$ cat config.mk
export PLATFORM = ihp-sg13g2
export DESIGN_NAME = mem_arbiter
export DESIGN_NICKNAME = d
export VERILOG_FILES = /design/src/rtl/mem_arb_pkg.sv /design/src/rtl/mem_arb_rr.sv /design/src/rtl/mem_arbiter.sv
export SDC_FILE = /design/constraint.sdc
export NUM_CORES = 1
export LEC_CHECK = 0
export BUFFER_PORTS_ARGS = -buffer_cell sg13g2_buf_4
export CORE_MARGIN = 24
export CORE_UTILIZATION = 25
export CTS_CLUSTER_DIAMETER = 50
export DETAILED_ROUTE_END_ITERATION = 8
export PLACE_DENSITY_LB_ADDON = 0.12
export SETUP_SLACK_MARGIN = 0.02
export SYNTH_ARGS = -nofsm -noshare
export SYNTH_HDL_FRONTEND = slang
export SYNTH_SLANG_ARGS = --single-unit
$ cat constraint.sdc
create_clock -name clk -period 3.35 [get_ports clk]
set_input_delay 0.67 -clock clk [delete_from_list [all_inputs] [get_ports clk]]
set_output_delay 0.67 -clock clk [all_outputs]
set_load 0.005 [all_outputs]
$ cat src/rtl/mem_arb_pkg.sv
// Shared constants for the unified-memory arbiter: FSM state encodings, requester IDs and
// the default BUSY timeout.
package mem_arb_pkg;

    typedef logic [1:0] state_t;

    localparam state_t StIdle = 2'd0;
    localparam state_t StBusy = 2'd1;
    localparam state_t StResp = 2'd2;

    localparam logic REQ_CPU = 1'b0;
    localparam logic REQ_EXT = 1'b1;

    localparam int unsigned DEFAULT_TIMEOUT = 16;

endpackage

$ cat src/rtl/mem_arb_rr.sv
// Combinational 2-way round-robin picker; the last-grant history is held by the caller.
module mem_arb_rr
    import mem_arb_pkg::*;
(
    input  logic [1:0] req_i,
    input  logic       last_i,
    output logic       grant_valid_o,
    output logic       grant_id_o
);

    always_comb begin
        grant_valid_o = |req_i;
        case (req_i)
            2'b01:   grant_id_o = REQ_CPU;
            2'b10:   grant_id_o = REQ_EXT;
            // On a tie the requester that did not win last time goes first.
            2'b11:   grant_id_o = ~last_i;
            default: grant_id_o = REQ_CPU;
        endcase
    end

endmodule

$ cat src/rtl/mem_arbiter.sv
// Two-requester (CPU / external) arbiter for the single unified memory port.
// Optional BUSY timeout enabled by defining MEM_ARB_TIMEOUT_EN.
module mem_arbiter
    import mem_arb_pkg::*;
#(
    parameter int unsigned ADDR_W  = 32,
    parameter int unsigned DATA_W  = 32,
    parameter int unsigned TIMEOUT = DEFAULT_TIMEOUT
) (
    input  logic              clk,
    input  logic              reset,

    input  logic              cpu_req_i,
    input  logic              cpu_we_i,
    input  logic [ADDR_W-1:0] cpu_addr_i,
    input  logic [DATA_W-1:0] cpu_wdata_i,
    output logic [DATA_W-1:0] cpu_rdata_o,
    output logic              cpu_ready_o,
    output logic              cpu_err_o,

    input  logic              ext_req_i,
    input  logic              ext_we_i,
    input  logic [ADDR_W-1:0] ext_addr_i,
    input  logic [DATA_W-1:0] ext_wdata_i,
    output logic [DATA_W-1:0] ext_rdata_o,
    output logic              ext_ready_o,
    output logic              ext_err_o,

    output logic              mem_en_o,
    output logic              mem_we_o,
    output logic [ADDR_W-1:0] mem_addr_o,
    output logic [DATA_W-1:0] mem_wdata_o,
    input  logic [DATA_W-1:0] mem_rdata_i,
    input  logic              mem_ack_i
);

    if (TIMEOUT < 2) begin : g_timeout_chk
        $error("mem_arbiter: TIMEOUT must be at least 2");
    end

    state_t            state_q, state_d;
    logic              owner_q, owner_d;
    logic              last_q, last_d;
    logic              mem_en_q, mem_en_d;
    logic              mem_we_q, mem_we_d;
    logic [ADDR_W-1:0] mem_addr_q, mem_addr_d;
    logic [DATA_W-1:0] mem_wdata_q, mem_wdata_d;
    logic [DATA_W-1:0] rdata_q, rdata_d;
    logic              cpu_ready_q, cpu_ready_d;
    logic              ext_ready_q, ext_ready_d;
    logic              cpu_err_q, cpu_err_d;
    logic              ext_err_q, ext_err_d;

    logic              grant_valid;
    logic              grant_id;
    logic              timeout_hit;

    mem_arb_rr u_rr (
        .req_i         ({ext_req_i, cpu_req_i}),
        .last_i        (last_q),
        .grant_valid_o (grant_valid),
        .grant_id_o    (grant_id)
    );

`ifdef MEM_ARB_TIMEOUT_EN
    localparam int unsigned CntW = $clog2(TIMEOUT);

    logic [CntW-1:0] tmo_cnt_q, tmo_cnt_d;

    // Held at zero outside BUSY so each BUSY entry starts a fresh count.
    always_comb begin
        tmo_cnt_d = '0;
        if (state_q == StBusy) begin
            tmo_cnt_d = tmo_cnt_q + CntW'(1);
        end
    end

    always_ff @(posedge clk or posedge reset) begin
        if (reset) begin
            tmo_cnt_q <= '0;
        end else begin
            tmo_cnt_q <= tmo_cnt_d;
        end
    end

    assign timeout_hit = (state_q == StBusy) && (tmo_cnt_q == CntW'(TIMEOUT - 1));
`else
    assign timeout_hit = 1'b0;
`endif

    always_comb begin
        state_d     = state_q;
        owner_d     = owner_q;
        last_d      = last_q;
        mem_en_d    = mem_en_q;
        mem_we_d    = mem_we_q;
        mem_addr_d  = mem_addr_q;
        mem_wdata_d = mem_wdata_q;
        rdata_d     = rdata_q;
        cpu_ready_d = 1'b0;
        ext_ready_d = 1'b0;
        cpu_err_d   = 1'b0;
        ext_err_d   = 1'b0;

        case (state_q)
            StIdle: begin
                if (grant_valid) begin
                    state_d  = StBusy;
                    owner_d  = grant_id;
                    last_d   = grant_id;
                    mem_en_d = 1'b1;
                    if (grant_id == REQ_EXT) begin
                        mem_we_d    = ext_we_i;
                        mem_addr_d  = ext_addr_i;
                        mem_wdata_d = ext_wdata_i;
                    end else begin
                        mem_we_d    = cpu_we_i;
                        mem_addr_d  = cpu_addr_i;
                        mem_wdata_d = cpu_wdata_i;
                    end
                end
            end

            StBusy: begin
                // A real ack beats a terminal count landing in the same cycle.
                if (mem_ack_i || timeout_hit) begin
                    state_d  = StResp;
                    mem_en_d = 1'b0;
                    mem_we_d = 1'b0;
                    rdata_d  = mem_ack_i ? mem_rdata_i : '0;
                    if (owner_q == REQ_EXT) begin
                        ext_ready_d = 1'b1;
                        ext_err_d   = ~mem_ack_i;
                    end else begin
                        cpu_ready_d = 1'b1;
                        cpu_err_d   = ~mem_ack_i;
                    end
                end
            end

            StResp: begin
                state_d = StIdle;
            end

            default: begin
                state_d = StIdle;
            end
        endcase
    end

    always_ff @(posedge clk or posedge reset) begin
        if (reset) begin
            state_q     <= StIdle;
            owner_q     <= REQ_CPU;
            last_q      <= REQ_EXT;
            mem_en_q    <= 1'b0;
            mem_we_q    <= 1'b0;
            mem_addr_q  <= '0;
            mem_wdata_q <= '0;
            rdata_q     <= '0;
            cpu_ready_q <= 1'b0;
            ext_ready_q <= 1'b0;
            cpu_err_q   <= 1'b0;
            ext_err_q   <= 1'b0;
        end else begin
            state_q     <= state_d;
            owner_q     <= owner_d;
            last_q      <= last_d;
            mem_en_q    <= mem_en_d;
            mem_we_q    <= mem_we_d;
            mem_addr_q  <= mem_addr_d;
            mem_wdata_q <= mem_wdata_d;
            rdata_q     <= rdata_d;
            cpu_ready_q <= cpu_ready_d;
            ext_ready_q <= ext_ready_d;
            cpu_err_q   <= cpu_err_d;
            ext_err_q   <= ext_err_d;
        end
    end

    assign mem_en_o    = mem_en_q;
    assign mem_we_o    = mem_we_q;
    assign mem_addr_o  = mem_addr_q;
    assign mem_wdata_o = mem_wdata_q;

    // Both ports see the same response register; it is only meaningful with ready.
    assign cpu_rdata_o = rdata_q;
    assign ext_rdata_o = rdata_q;
    assign cpu_ready_o = cpu_ready_q;
    assign ext_ready_o = ext_ready_q;
    assign cpu_err_o   = cpu_err_q;
    assign ext_err_o   = ext_err_q;

endmodule

==> results of run 1 <==
==> final timing paths <==
path	from	endpoint	slack, ps
worst max-delay path	ext_req_i	mem_wdata_o[27]	1690
worst min-delay path	owner_q	cpu_ready_o	270
worst max register to register	state_q[1]	mem_wdata_o[12]	1780
worst min register to register	owner_q	cpu_ready_o	270
max in group asynchronous	reset	mem_wdata_o[28]	1850
min in group asynchronous	reset	cpu_rdata_o[8]	720
==> logic make-up after synthesis <==
group | synth area share, %
flops | 51.89
compound gates | 6.671
other cells | 0.07392
simple gates | 21.73
buf+inv | 13.71
mux | 5.914
==> metal layers <==
| metal | wire (um) | GRT usage [%] |
|---|---|---|
| Metal5 | 0 | 0 |
| Metal4 | 371 | 0.04244 |
| Metal3 | 16820 | 12.99 |
| Metal2 | 15840 | 16.02 |
==> power groups by stage <==
stage	combinational [uW]	clock [uW]	sequential [uW]
2_1_floorplan	1180	0	2720
3_3_place_gp	2130	0	2790
3_5_place_dp	2130	0	2800
4_1_cts	2140	1140	2790
5_1_grt	2310	1190	2830
6_report	2090	1100	2780
==> registers in the layout, summed over array words and instances (netlist names) <==
register	cells
cpu_ready_o	1
mem_wdata_o	32
cpu_rdata_o	32
mem_en_o	1
ext_ready_o	1
owner_q	1
mem_we_o	1
last_q	1
state_q	2
mem_addr_o	32
==> cell usage after synthesis, types with 2 or more instances <==
master / count / area share, %
and2_1: 2 / 0.18
buf_1: 40 / 3.0
buf_16: 5 / 2.3
buf_2: 24 / 2.2
buf_4: 11 / 1.6
buf_8: 18 / 4.3
dfrbpq_1: 104 / 52
inv_1: 5 / 0.28
mux2_1: 32 / 5.9
nand2_1: 2 / 0.15
nand2b_2: 2 / 0.30
nand3_1: 65 / 6.0
nand4_1: 128 / 14
nor2_2: 2 / 0.22
o21ai_1: 68 / 6.3
==> area by class of cell <==
class / count / area [sq um]
clock buffers: 17 / 749.3
clock inverters: 8 / 43.55
fillers: 2392 / 23790
inverters: 5 / 27.22
multi-input cells: 311 / 3369
flip-flops and latches: 104 / 5095
tie cells: 2 / 14.52
repair buffers: 396 / 5037
==> metrics by stage <==
step	util [%]	total power, uW	worst slack (ps)
final	37.60	5976	1690
after global routing	37.60	6328	1531
after CTS	37.60	6061	1690
after detailed placement	35.52	4926	1372
after global placement	35.52	4920	1381
after floorplan	-	3897	683.7
==> impl_metrics.env, run 1 <==
export IMPL_first_pass_iters=5
export IMPL_overflow=0
export IMPL_path_cells="buf_4, buf_1, nand2_2, buf_1, buf_1, buf_1, nand4_1, nand3_1"
export IMPL_clockRootBuffer="buf_8"
export IMPL_hold_buffers=0
export IMPL_cpLargestDelayFamily="buffers and inverters"
export IMPL_share_comb_of_total_power_pct=35.0
export IMPL_antenna_found_initial=0
export IMPL_crit_path_top_delay_cell="buf_1"
export IMPL_critical_path_depth=8
export IMPL_core_area_sq_um=38120
export IMPL_cp_arrival_ps=1830
export IMPL_initial_core_util_pct=25.75
export IMPL_avgViaCountPerCell=6.229
export IMPL_cts_made_buffers=17
export IMPL_wl_per_cell_um=39.19
export IMPL_drv_slew=0
export IMPL_period_share_pct=49.55
export IMPL_diodes=0
export IMPL_vdd_drop_max_mv=7.521
export IMPL_critPathBufInv=5
export IMPL_worst_setup_path_start_kind="input port"
export IMPL_drv_fanout=1
export IMPL_p_seq_share_pct=46.5
export IMPL_cts_tree="done"
export IMPL_place_area_sq_um=13540
export IMPL_critPathMaxFanout=8
export IMPL_clock_latency_ps=310
export IMPL_finalHoldViolCount=0
export IMPL_fp_dieH_um=246.2
export IMPL_cts_sink_count=104
export IMPL_r2r_cells=7
export IMPL_ys_types=26
export IMPL_dr_first_iter_drc_count=334
export IMPL_worstSetupPathType="in -> reg"
export IMPL_gp_congestion=0.6112
export IMPL_ctsResizeCount=0
export IMPL_tightestPinTransition_ps=259.9
export IMPL_cts_buffer_depth=2
export IMPL_nets=1004
export IMPL_io_buffers=298
export IMPL_final_common_cell="buf_4"
export IMPL_die_w_um=246.2
export IMPL_ant_nets=0
export IMPL_drc=0
export IMPL_finalNonFillerCells=843
export IMPL_p_sw_share_pct=26.30
export IMPL_vias=5251
export IMPL_p_int_uw=4403
export IMPL_min_path_cells=1
export IMPL_ys_flop_type="dfrbpq_1"
export IMPL_timing_fmax_mhz=602.4
export IMPL_finalCriticalPeriod_ps=1660
export IMPL_failed_checks="max-fanout violations"
export IMPL_clk_pin_slew_ps=30
export IMPL_syn_inst=519
export IMPL_status="complete, but fails checks"
export IMPL_grt_pass1_vias=5891
export IMPL_min_path_type="reg -> reg"
export IMPL_slew_headroom_pct=89.63
export IMPL_p_switching_uw=1572
export IMPL_p_leak_uw=1.609
export IMPL_setup_viol=0
export IMPL_drive_gt1_share_pct=37.96
export IMPL_synth_seq_area_share_pct=51.89
export IMPL_clock_skew_ps=12.17
export IMPL_required_ps=3520
export IMPL_setup_tns_final_ps=0
export IMPL_grt_max_degree=17
export IMPL_fp_row_count=51
export IMPL_dp_cells=818
export IMPL_slowest_delay_ps=200
export IMPL_critPathMostFrequentCell="buf_1"
export IMPL_powerDensity_nw_per_um2=416.9
export IMPL_end_kind="register"
export IMPL_cts_setup_buffers=0
export IMPL_synth_area_per_cell_sq_um=18.92
export IMPL_stdcell_area_sq_um=14340
export IMPL_dp_hpwl_um=28190
export IMPL_drt_total_wl_um=33040
export IMPL_io_pins=301
export IMPL_htreeDepth=4
export IMPL_yosysWarnings=1
export IMPL_n_tap_cell=0
export IMPL_synthesis_area_sq_um=9818
export IMPL_dieArea_sq_um=60600
export IMPL_ys_seq_elements=104
export IMPL_rsz0062_at_grt="false"
export IMPL_holdWs_ps=268.9
export IMPL_area_growth_pct=46.02
export IMPL_grt_pass1_wl_um=48350
export IMPL_grtUsageTotal_pct=7.199
export IMPL_final_cell_mix="buf_4, nand4_1, dfrbpq_1"
export IMPL_clkPwrFrac_pct=18.5
export IMPL_max_cap_violations=0
(Power assumes the default switching activity.)
==> inputs of run 2 (changes only) <==
==> constraint.sdc (replaced) <==
create_clock -name clk -period 1.7 [get_ports clk]
set_input_delay 0.34 -clock clk [delete_from_list [all_inputs] [get_ports clk]]
set_output_delay 0.34 -clock clk [all_outputs]
set_load 0.005 [all_outputs]
==> run 2 against run 1 <==
Against the previous run:
- the flow still finishes with violations (max-fanout violations)
- non-clock buffer count grew 17
- global-route usage is essentially flat
- final cell count grew 2.0%
- first-iteration DRC count shrank 14%
- final area grew 1.7%
- sequential cell count is the same
- wire length shrank 0.28%
- utilization grew 0.64 points
- via count grew 0.76%
- die area is the same
- worst hold slack lost 73 ps
- largest power group unchanged
==> impl_metrics.env, run 2 (synthesis gave the netlist of run 1 again) <==
export IMPL_status="complete, but fails checks"
export IMPL_failed_checks="max-fanout violations"
export IMPL_multiInputGateArea_sq_um=3369
export IMPL_setup_viol=0
export IMPL_cts_tree="done"
export IMPL_fp_dieH_um=246.2
export IMPL_holdPathEnd="state_q[0]"
export IMPL_n_tap_cell=0
export IMPL_final_common_cell="buf_4"
export IMPL_clockRootBuffer="buf_8"
export IMPL_drc=0
export IMPL_avgViaCountPerCell=6.152
export IMPL_clk_pin_slew_ps=30
export IMPL_powerDensity_nw_per_um2=813.1
export IMPL_place_area_sq_um=13790
export IMPL_grtUsageTotal_pct=7.161
export IMPL_slowest_delay_ps=200
export IMPL_power_uw=11850
export IMPL_share_comb_of_total_power_pct=35.5
export IMPL_cts_sink_count=104
export IMPL_rrSetupSlack_ps=500
export IMPL_clock_latency_ps=310
export IMPL_p_switching_uw=3102
export IMPL_dr_first_iter_drc_count=286
export IMPL_ctsResizeCount=0
export IMPL_nets=1021
export IMPL_dieArea_sq_um=60600
export IMPL_clkPwrFrac_pct=18.3
export IMPL_die_w_um=246.2
export IMPL_p_int_uw=8750
export IMPL_finalCriticalPeriod_ps=1198
export IMPL_rr_endpoint="mem_wdata_o[12]"
export IMPL_core_area_sq_um=38120
export IMPL_critPathMostFrequentCell="buf_1"
export IMPL_pre_cts_ws_ps=359.8
export IMPL_timing_fmax_mhz=834.5
export IMPL_htreeDepth=4
export IMPL_cts_made_buffers=17
export IMPL_gp_congestion=0.6096
export IMPL_diodes=0
export IMPL_initial_core_util_pct=25.75
export IMPL_cp_arrival_ps=1380
export IMPL_antenna_found_initial=0
export IMPL_worst_setup_path_start_kind="register"
export IMPL_rsz0062_at_grt="false"
export IMPL_dp_hpwl_um=28380
export IMPL_r2r_cells=6
export IMPL_wl_per_cell_um=38.31
export IMPL_setup_tns_final_ps=0
export IMPL_first_pass_iters=5
export IMPL_io_pins=301
export IMPL_cts_buffer_depth=2
export IMPL_layout_setup_ws_ps=501.7
export IMPL_period_share_pct=70.49
export IMPL_seqCellArea_sq_um=5095
export IMPL_min_path_cells=2
export IMPL_ant_nets=0
export IMPL_p_leak_uw=1.598
export IMPL_min_path_type="in -> reg"
export IMPL_required_ps=1880
export IMPL_slew_headroom_pct=90.07
export IMPL_holdCritStartpoint="mem_ack_i"
export IMPL_fp_row_count=51
export IMPL_grt_pass1_wl_um=47940
export IMPL_hold_buffers=0
export IMPL_vdd_drop_max_mv=19.22
export IMPL_grt_pass1_vias=5900
export IMPL_path_cells="nor2_2, buf_4, buf_1, buf_1, nand4_1, nand3_1"
export IMPL_p_seq_share_pct=46.2
export IMPL_area_growth_pct=48.49
export IMPL_cts_setup_buffers=0
export IMPL_p_sw_share_pct=26.17
export IMPL_end_kind="register"
export IMPL_io_buffers=298
export IMPL_worstSetupPathType="reg -> reg"
export IMPL_drv_fanout=1
export IMPL_drv_slew=0
export IMPL_tightestPinTransition_ps=249.1
export IMPL_max_cap_violations=0
export IMPL_grt_max_degree=17
export IMPL_clock_skew_ps=12.18
export IMPL_crit_path_top_delay_cell="dfrbpq_1"
export IMPL_vias=5291
export IMPL_final_cell_mix="buf_4, nand4_1, dfrbpq_1"
export IMPL_stdcell_area_sq_um=14580
export IMPL_finalHoldViolCount=0
export IMPL_drive_gt1_share_pct=40.12
export IMPL_rr_startpoint="state_q[1]"
export IMPL_drt_total_wl_um=32940
export IMPL_overflow=0
export IMPL_fill_cells=2392
export IMPL_critPathMaxFanout=8
-- run 2: worst max path at each step --
stage | end | slack, ps | cells past startpoint | start
final | mem_wdata_o[12] | 500 | 6 | state_q[1]
after global placement | cpu_rdata_o[23] | 430 | 5 | mem_ack_i
after global routing | mem_addr_o[8] | 300 | 6 | state_q[0]
after CTS | mem_wdata_o[5] | 470 | 6 | state_q[1]
after detailed placement | cpu_rdata_o[23] | 360 | 5 | mem_ack_i
after floorplan | cpu_rdata_o[0] | 240 | 1 | reset
-- run 2: area by class of cell --
class | count | share of cell area (%)
Clock buffer | 17 | 5.140
Tie cell | 2 | 0.09956
Multi-Input combinational cell | 311 | 23.11
Inverter | 5 | 0.1991
Clock inverter | 8 | 0.2987
Sequential cell | 104 | 34.95
Timing Repair Buffer | 413 | 36.20
-- run 2: per-layer routing --
layer,wire length (um),part of all wire [%],global-route usage (%)
Metal3,16690,51,12.87
Metal5,39,0.12,0
Metal4,422,1.3,0.03537
Metal2,15790,48,16.02
-- run 2: metrics by stage --
stage,utilization [%],instances,hold slack [ps]
CTS,38.24,860,178.3
floorplan,-,520,241.2
detailed placement,36.16,835,264.1
global placement,36.16,835,258.8
finish,38.24,860,195.6
global route,38.24,860,157.8
-- run 2: critical path, delay by kind of cell, from the launching register on --
family                 cells  cell delay (ps)
and+or+nand+nor            3              320
DFF                        1              200
buffers and inverters      3              540
-- run 2: power groups by stage --
stage               Clock (uW)  Sequential [uW]  Combinational, uW
floorplan                    0             5350               2320
global placement             0             5500               4290
detailed placement           0             5520               4290
CTS                       2230             5500               4300
global route              2320             5590               4630
finish                    2170             5480               4210
==> inputs of run 3 (changes only) <==
--- a/config.mk
+++ b/config.mk
@@ -5,6 +5,7 @@
 export SDC_FILE = /design/constraint.sdc
 export NUM_CORES = 1
 export LEC_CHECK = 0
+export ABC_AREA = 1
 export BUFFER_PORTS_ARGS = -buffer_cell sg13g2_buf_4
 export CORE_MARGIN = 24
 export CORE_UTILIZATION = 25
==> constraint.sdc (replaced) <==
create_clock -name clk -period 1.15 [get_ports clk]
set_input_delay 0.23 -clock clk [delete_from_list [all_inputs] [get_ports clk]]
set_output_delay 0.23 -clock clk [all_outputs]
set_load 0.005 [all_outputs]
==> run 3 against run 2 <==
Against the previous run:
- the run still ends with max-fanout violations unresolved
- final area grew 0.30%
- setup slack lost 360 ps
- first-iteration DRC count shrank 16%
- global-route usage is essentially flat
- area after synthesis shrank 6.7%
- clock-buffer cell count is the same
- die area shrank 5.4%
- register-to-register slack lost 360 ps
- via count shrank 7.4%
- final cell count grew 0.23%
- utilization grew 3.1 points
==> impl_metrics.env, run 3 <==
export IMPL_dr_first_iter_drc_count=239
export IMPL_holdCritStartpoint="mem_ack_i"
export IMPL_holdPathEnd="state_q[0]"
export IMPL_min_path_type="in -> reg"
export IMPL_slew_headroom_pct=90.68
export IMPL_stdcell_area_sq_um=14620
export IMPL_synth_area_leaders="dfrbpq_1, nand3_1, nand4_1"
export IMPL_syn_inst=504
export IMPL_cp_arrival_ps=1180
export IMPL_required_ps=1320
export IMPL_area_growth_pct=59.71
export IMPL_die_w_um=239.4
export IMPL_synth_comb_area_leader="simple AND/OR/NAND/NOR gates"
export IMPL_core_area_sq_um=35380
export IMPL_fp_row_count=49
export IMPL_powerDensity_nw_per_um2=1229
export IMPL_worstSetupPathType="reg -> reg"
export IMPL_rrSetupSlack_ps=140
export IMPL_finalHoldViolCount=0
export IMPL_r2r_cells=7
export IMPL_grtUsagemetal3_pct=13.20
export IMPL_synthTopCellsByCount="nand3_1, dfrbpq_1, nand2_1, nand4_1, buf_1"
export IMPL_drv_slew=0
export IMPL_grtUsageTotal_pct=7.142
export IMPL_rr_startpoint="last_q"
export IMPL_drv_fanout=1
export IMPL_wl_per_cell_um=35.73
export IMPL_ys_types=21
export IMPL_yosysTopAreaCellShare_pct=55.65
export IMPL_yosysMostFrequentCell="nand3_1"
export IMPL_ys_seq_elements=104
export IMPL_drc=0
export IMPL_end_kind="register"
export IMPL_yosysWarnings=1
export IMPL_gp_congestion=0.6204
export IMPL_clock_latency_ps=300
export IMPL_first_pass_iters=4
export IMPL_vdd_drop_max_mv=14.73
export IMPL_metal2_usage_pct=15.51
export IMPL_io_pins=301
export IMPL_grt_max_degree=17
export IMPL_overflow=0
export IMPL_failed_checks="max-fanout violations"
export IMPL_final_common_cell="buf_4"
export IMPL_htreeDepth=4
export IMPL_grt_busiest_layer="Metal2"
export IMPL_worst_setup_path_start_kind="register"
export IMPL_cts_tree="done"
export IMPL_final_cell_mix="buf_4, nand3_1, dfrbpq_1"
export IMPL_clockRootBuffer="buf_8"
export IMPL_drt_total_wl_um=30800
export IMPL_p_leak_uw=1.432
export IMPL_antenna_found_initial=0
export IMPL_dp_hpwl_um=26550
export IMPL_synthesis_area_sq_um=9155
export IMPL_period_share_pct=87.44
export IMPL_cts_sink_count=104
export IMPL_grt_metal4_usage_pct=0.03006
export IMPL_initial_core_util_pct=25.87
export IMPL_n_tap_cell=0
export IMPL_rsz0062_at_grt="false"
export IMPL_holdWs_ps=95.02
export IMPL_ys_flop_type="dfrbpq_1"
export IMPL_synth_seq_area_share_pct=55.65
export IMPL_slowest_delay_ps=170
export IMPL_grt_pass1_wl_um=44370
export IMPL_avgViaCountPerCell=5.681
export IMPL_fp_dieH_um=239.4
export IMPL_cts_made_buffers=17
export IMPL_rr_endpoint="mem_wdata_o[10]"
export IMPL_hold_buffers=0
export IMPL_crit_path_top_delay_cell="dfrbpq_1"
export IMPL_cts_buffer_depth=2
export IMPL_max_cap_violations=0
export IMPL_vias=4897
export IMPL_tightestPinTransition_ps=233.6
export IMPL_status="complete, but fails checks"
export IMPL_synth_compound_area_share_pct=0.4360
export IMPL_path_cells="inv_2, nand2_2, nand2_2, buf_4, buf_1, nand3_1, nand3_1"
export IMPL_clock_skew_ps=10.06
export IMPL_io_buffers=298
export IMPL_finalNonFillerCells=862
export IMPL_setup_tns_final_ps=0
export IMPL_diodes=0
export IMPL_place_area_sq_um=13820
export IMPL_synthXorXnorAreaFrac_pct=0
export IMPL_nets=1023
export IMPL_synth_area_leader_cell="dfrbpq_1"
export IMPL_timing_fmax_mhz=994.4
export IMPL_synth_area_mux_share_pct=6.342
export IMPL_finalCriticalPeriod_ps=1006
export IMPL_min_path_cells=2
export IMPL_setup_viol=0
export IMPL_grt_pass1_vias=5426
export IMPL_critPathMaxFanout=8
export IMPL_clk_pin_slew_ps=30
export IMPL_synth_area_per_cell_sq_um=18.17
export IMPL_ant_nets=0
export IMPL_dp_cells=836
export IMPL_drive_gt1_share_pct=42.92
export IMPL_dieArea_sq_um=57300
export IMPL_synthSimpleGateAreaFrac_pct=26.97
run 3: cell count changes after synthesis, sizes merged, moves of 2 or more:
cell,before,now
buf,98,82
nand2,3,71
o21ai,68,3
and2,2,0
inv,5,8
nand2b,3,1
nor2,3,5
nand4,128,64
nand3,65,131
run 3: repair_timing:
item | 4_1_cts | 5_1_grt
endpoints found under the setup margin | 0 | 6
gates resized for setup | 0 | 3
setup buffers | 0 | 1
run 3: how the worst max path moves through the flow:
stage,end,depth (start not counted),startpoint,slack (ps)
floorplan,cpu_rdata_o[0],1,reset,260
global placement,mem_wdata_o[15],7,cpu_req_i,60
detailed placement,mem_wdata_o[11],7,cpu_req_i,30
CTS,mem_addr_o[3],5,state_q[1],70
global route,mem_wdata_o[10],7,last_q,20
finish,mem_wdata_o[10],7,last_q,140
run 3: report_power, final:
group	internal (uW)	switching, uW	total (uW)
registers	7340	767	8110
clock network	2100	1090	3200
logic	4020	2640	6670
run 3: metrics by stage:
stage / setup slack [ps] / total power [uW] / utilization [%]
2_1_floorplan: 263.9 / 10700 / -
3_3_place_gp: 59.23 / 14910 / 39.05
3_5_place_dp: 29.89 / 14940 / 39.05
4_1_cts: 68.21 / 18240 / 41.29
5_1_grt: 21.26 / 18990 / 41.32
6_report: 144.4 / 17980 / 41.32
run 3: cell type report:
cell class | instances | area [sq um]
Tie cell | 2 | 14.52
Clock buffer | 17 | 749.3
Fill cell | 2168 | 20760
Sequential cell | 104 | 5097
Timing Repair Buffer | 414 | 5563
Multi-Input combinational cell | 309 | 3090
Clock inverter | 8 | 43.55
Inverter | 8 | 65.32
run 3: logic make-up after synthesis:
logic type / count (synthesis)
multiplexers: 32
AO/OA/AOI/OAI: 4
flip-flops: 104
AND/OR/NAND/NOR: 273
buffers and inverters: 90
other: 1
run 3: routing by layer:
metal / part of all wire, % / wire length [um] / vias up
Metal1: - / - / 2556
Metal2: 46 / 14120 / 2270
Metal3: 53 / 16260 / 69
Metal4: 1.3 / 402 / 2
Metal5: 0.039 / 12 / -
run 3: worst max-delay path: cells and delay by family, from the launching register on:
family,cells,cell delay (ps)
simple gates,4,370
buf+inv,3,340
flops,1,170
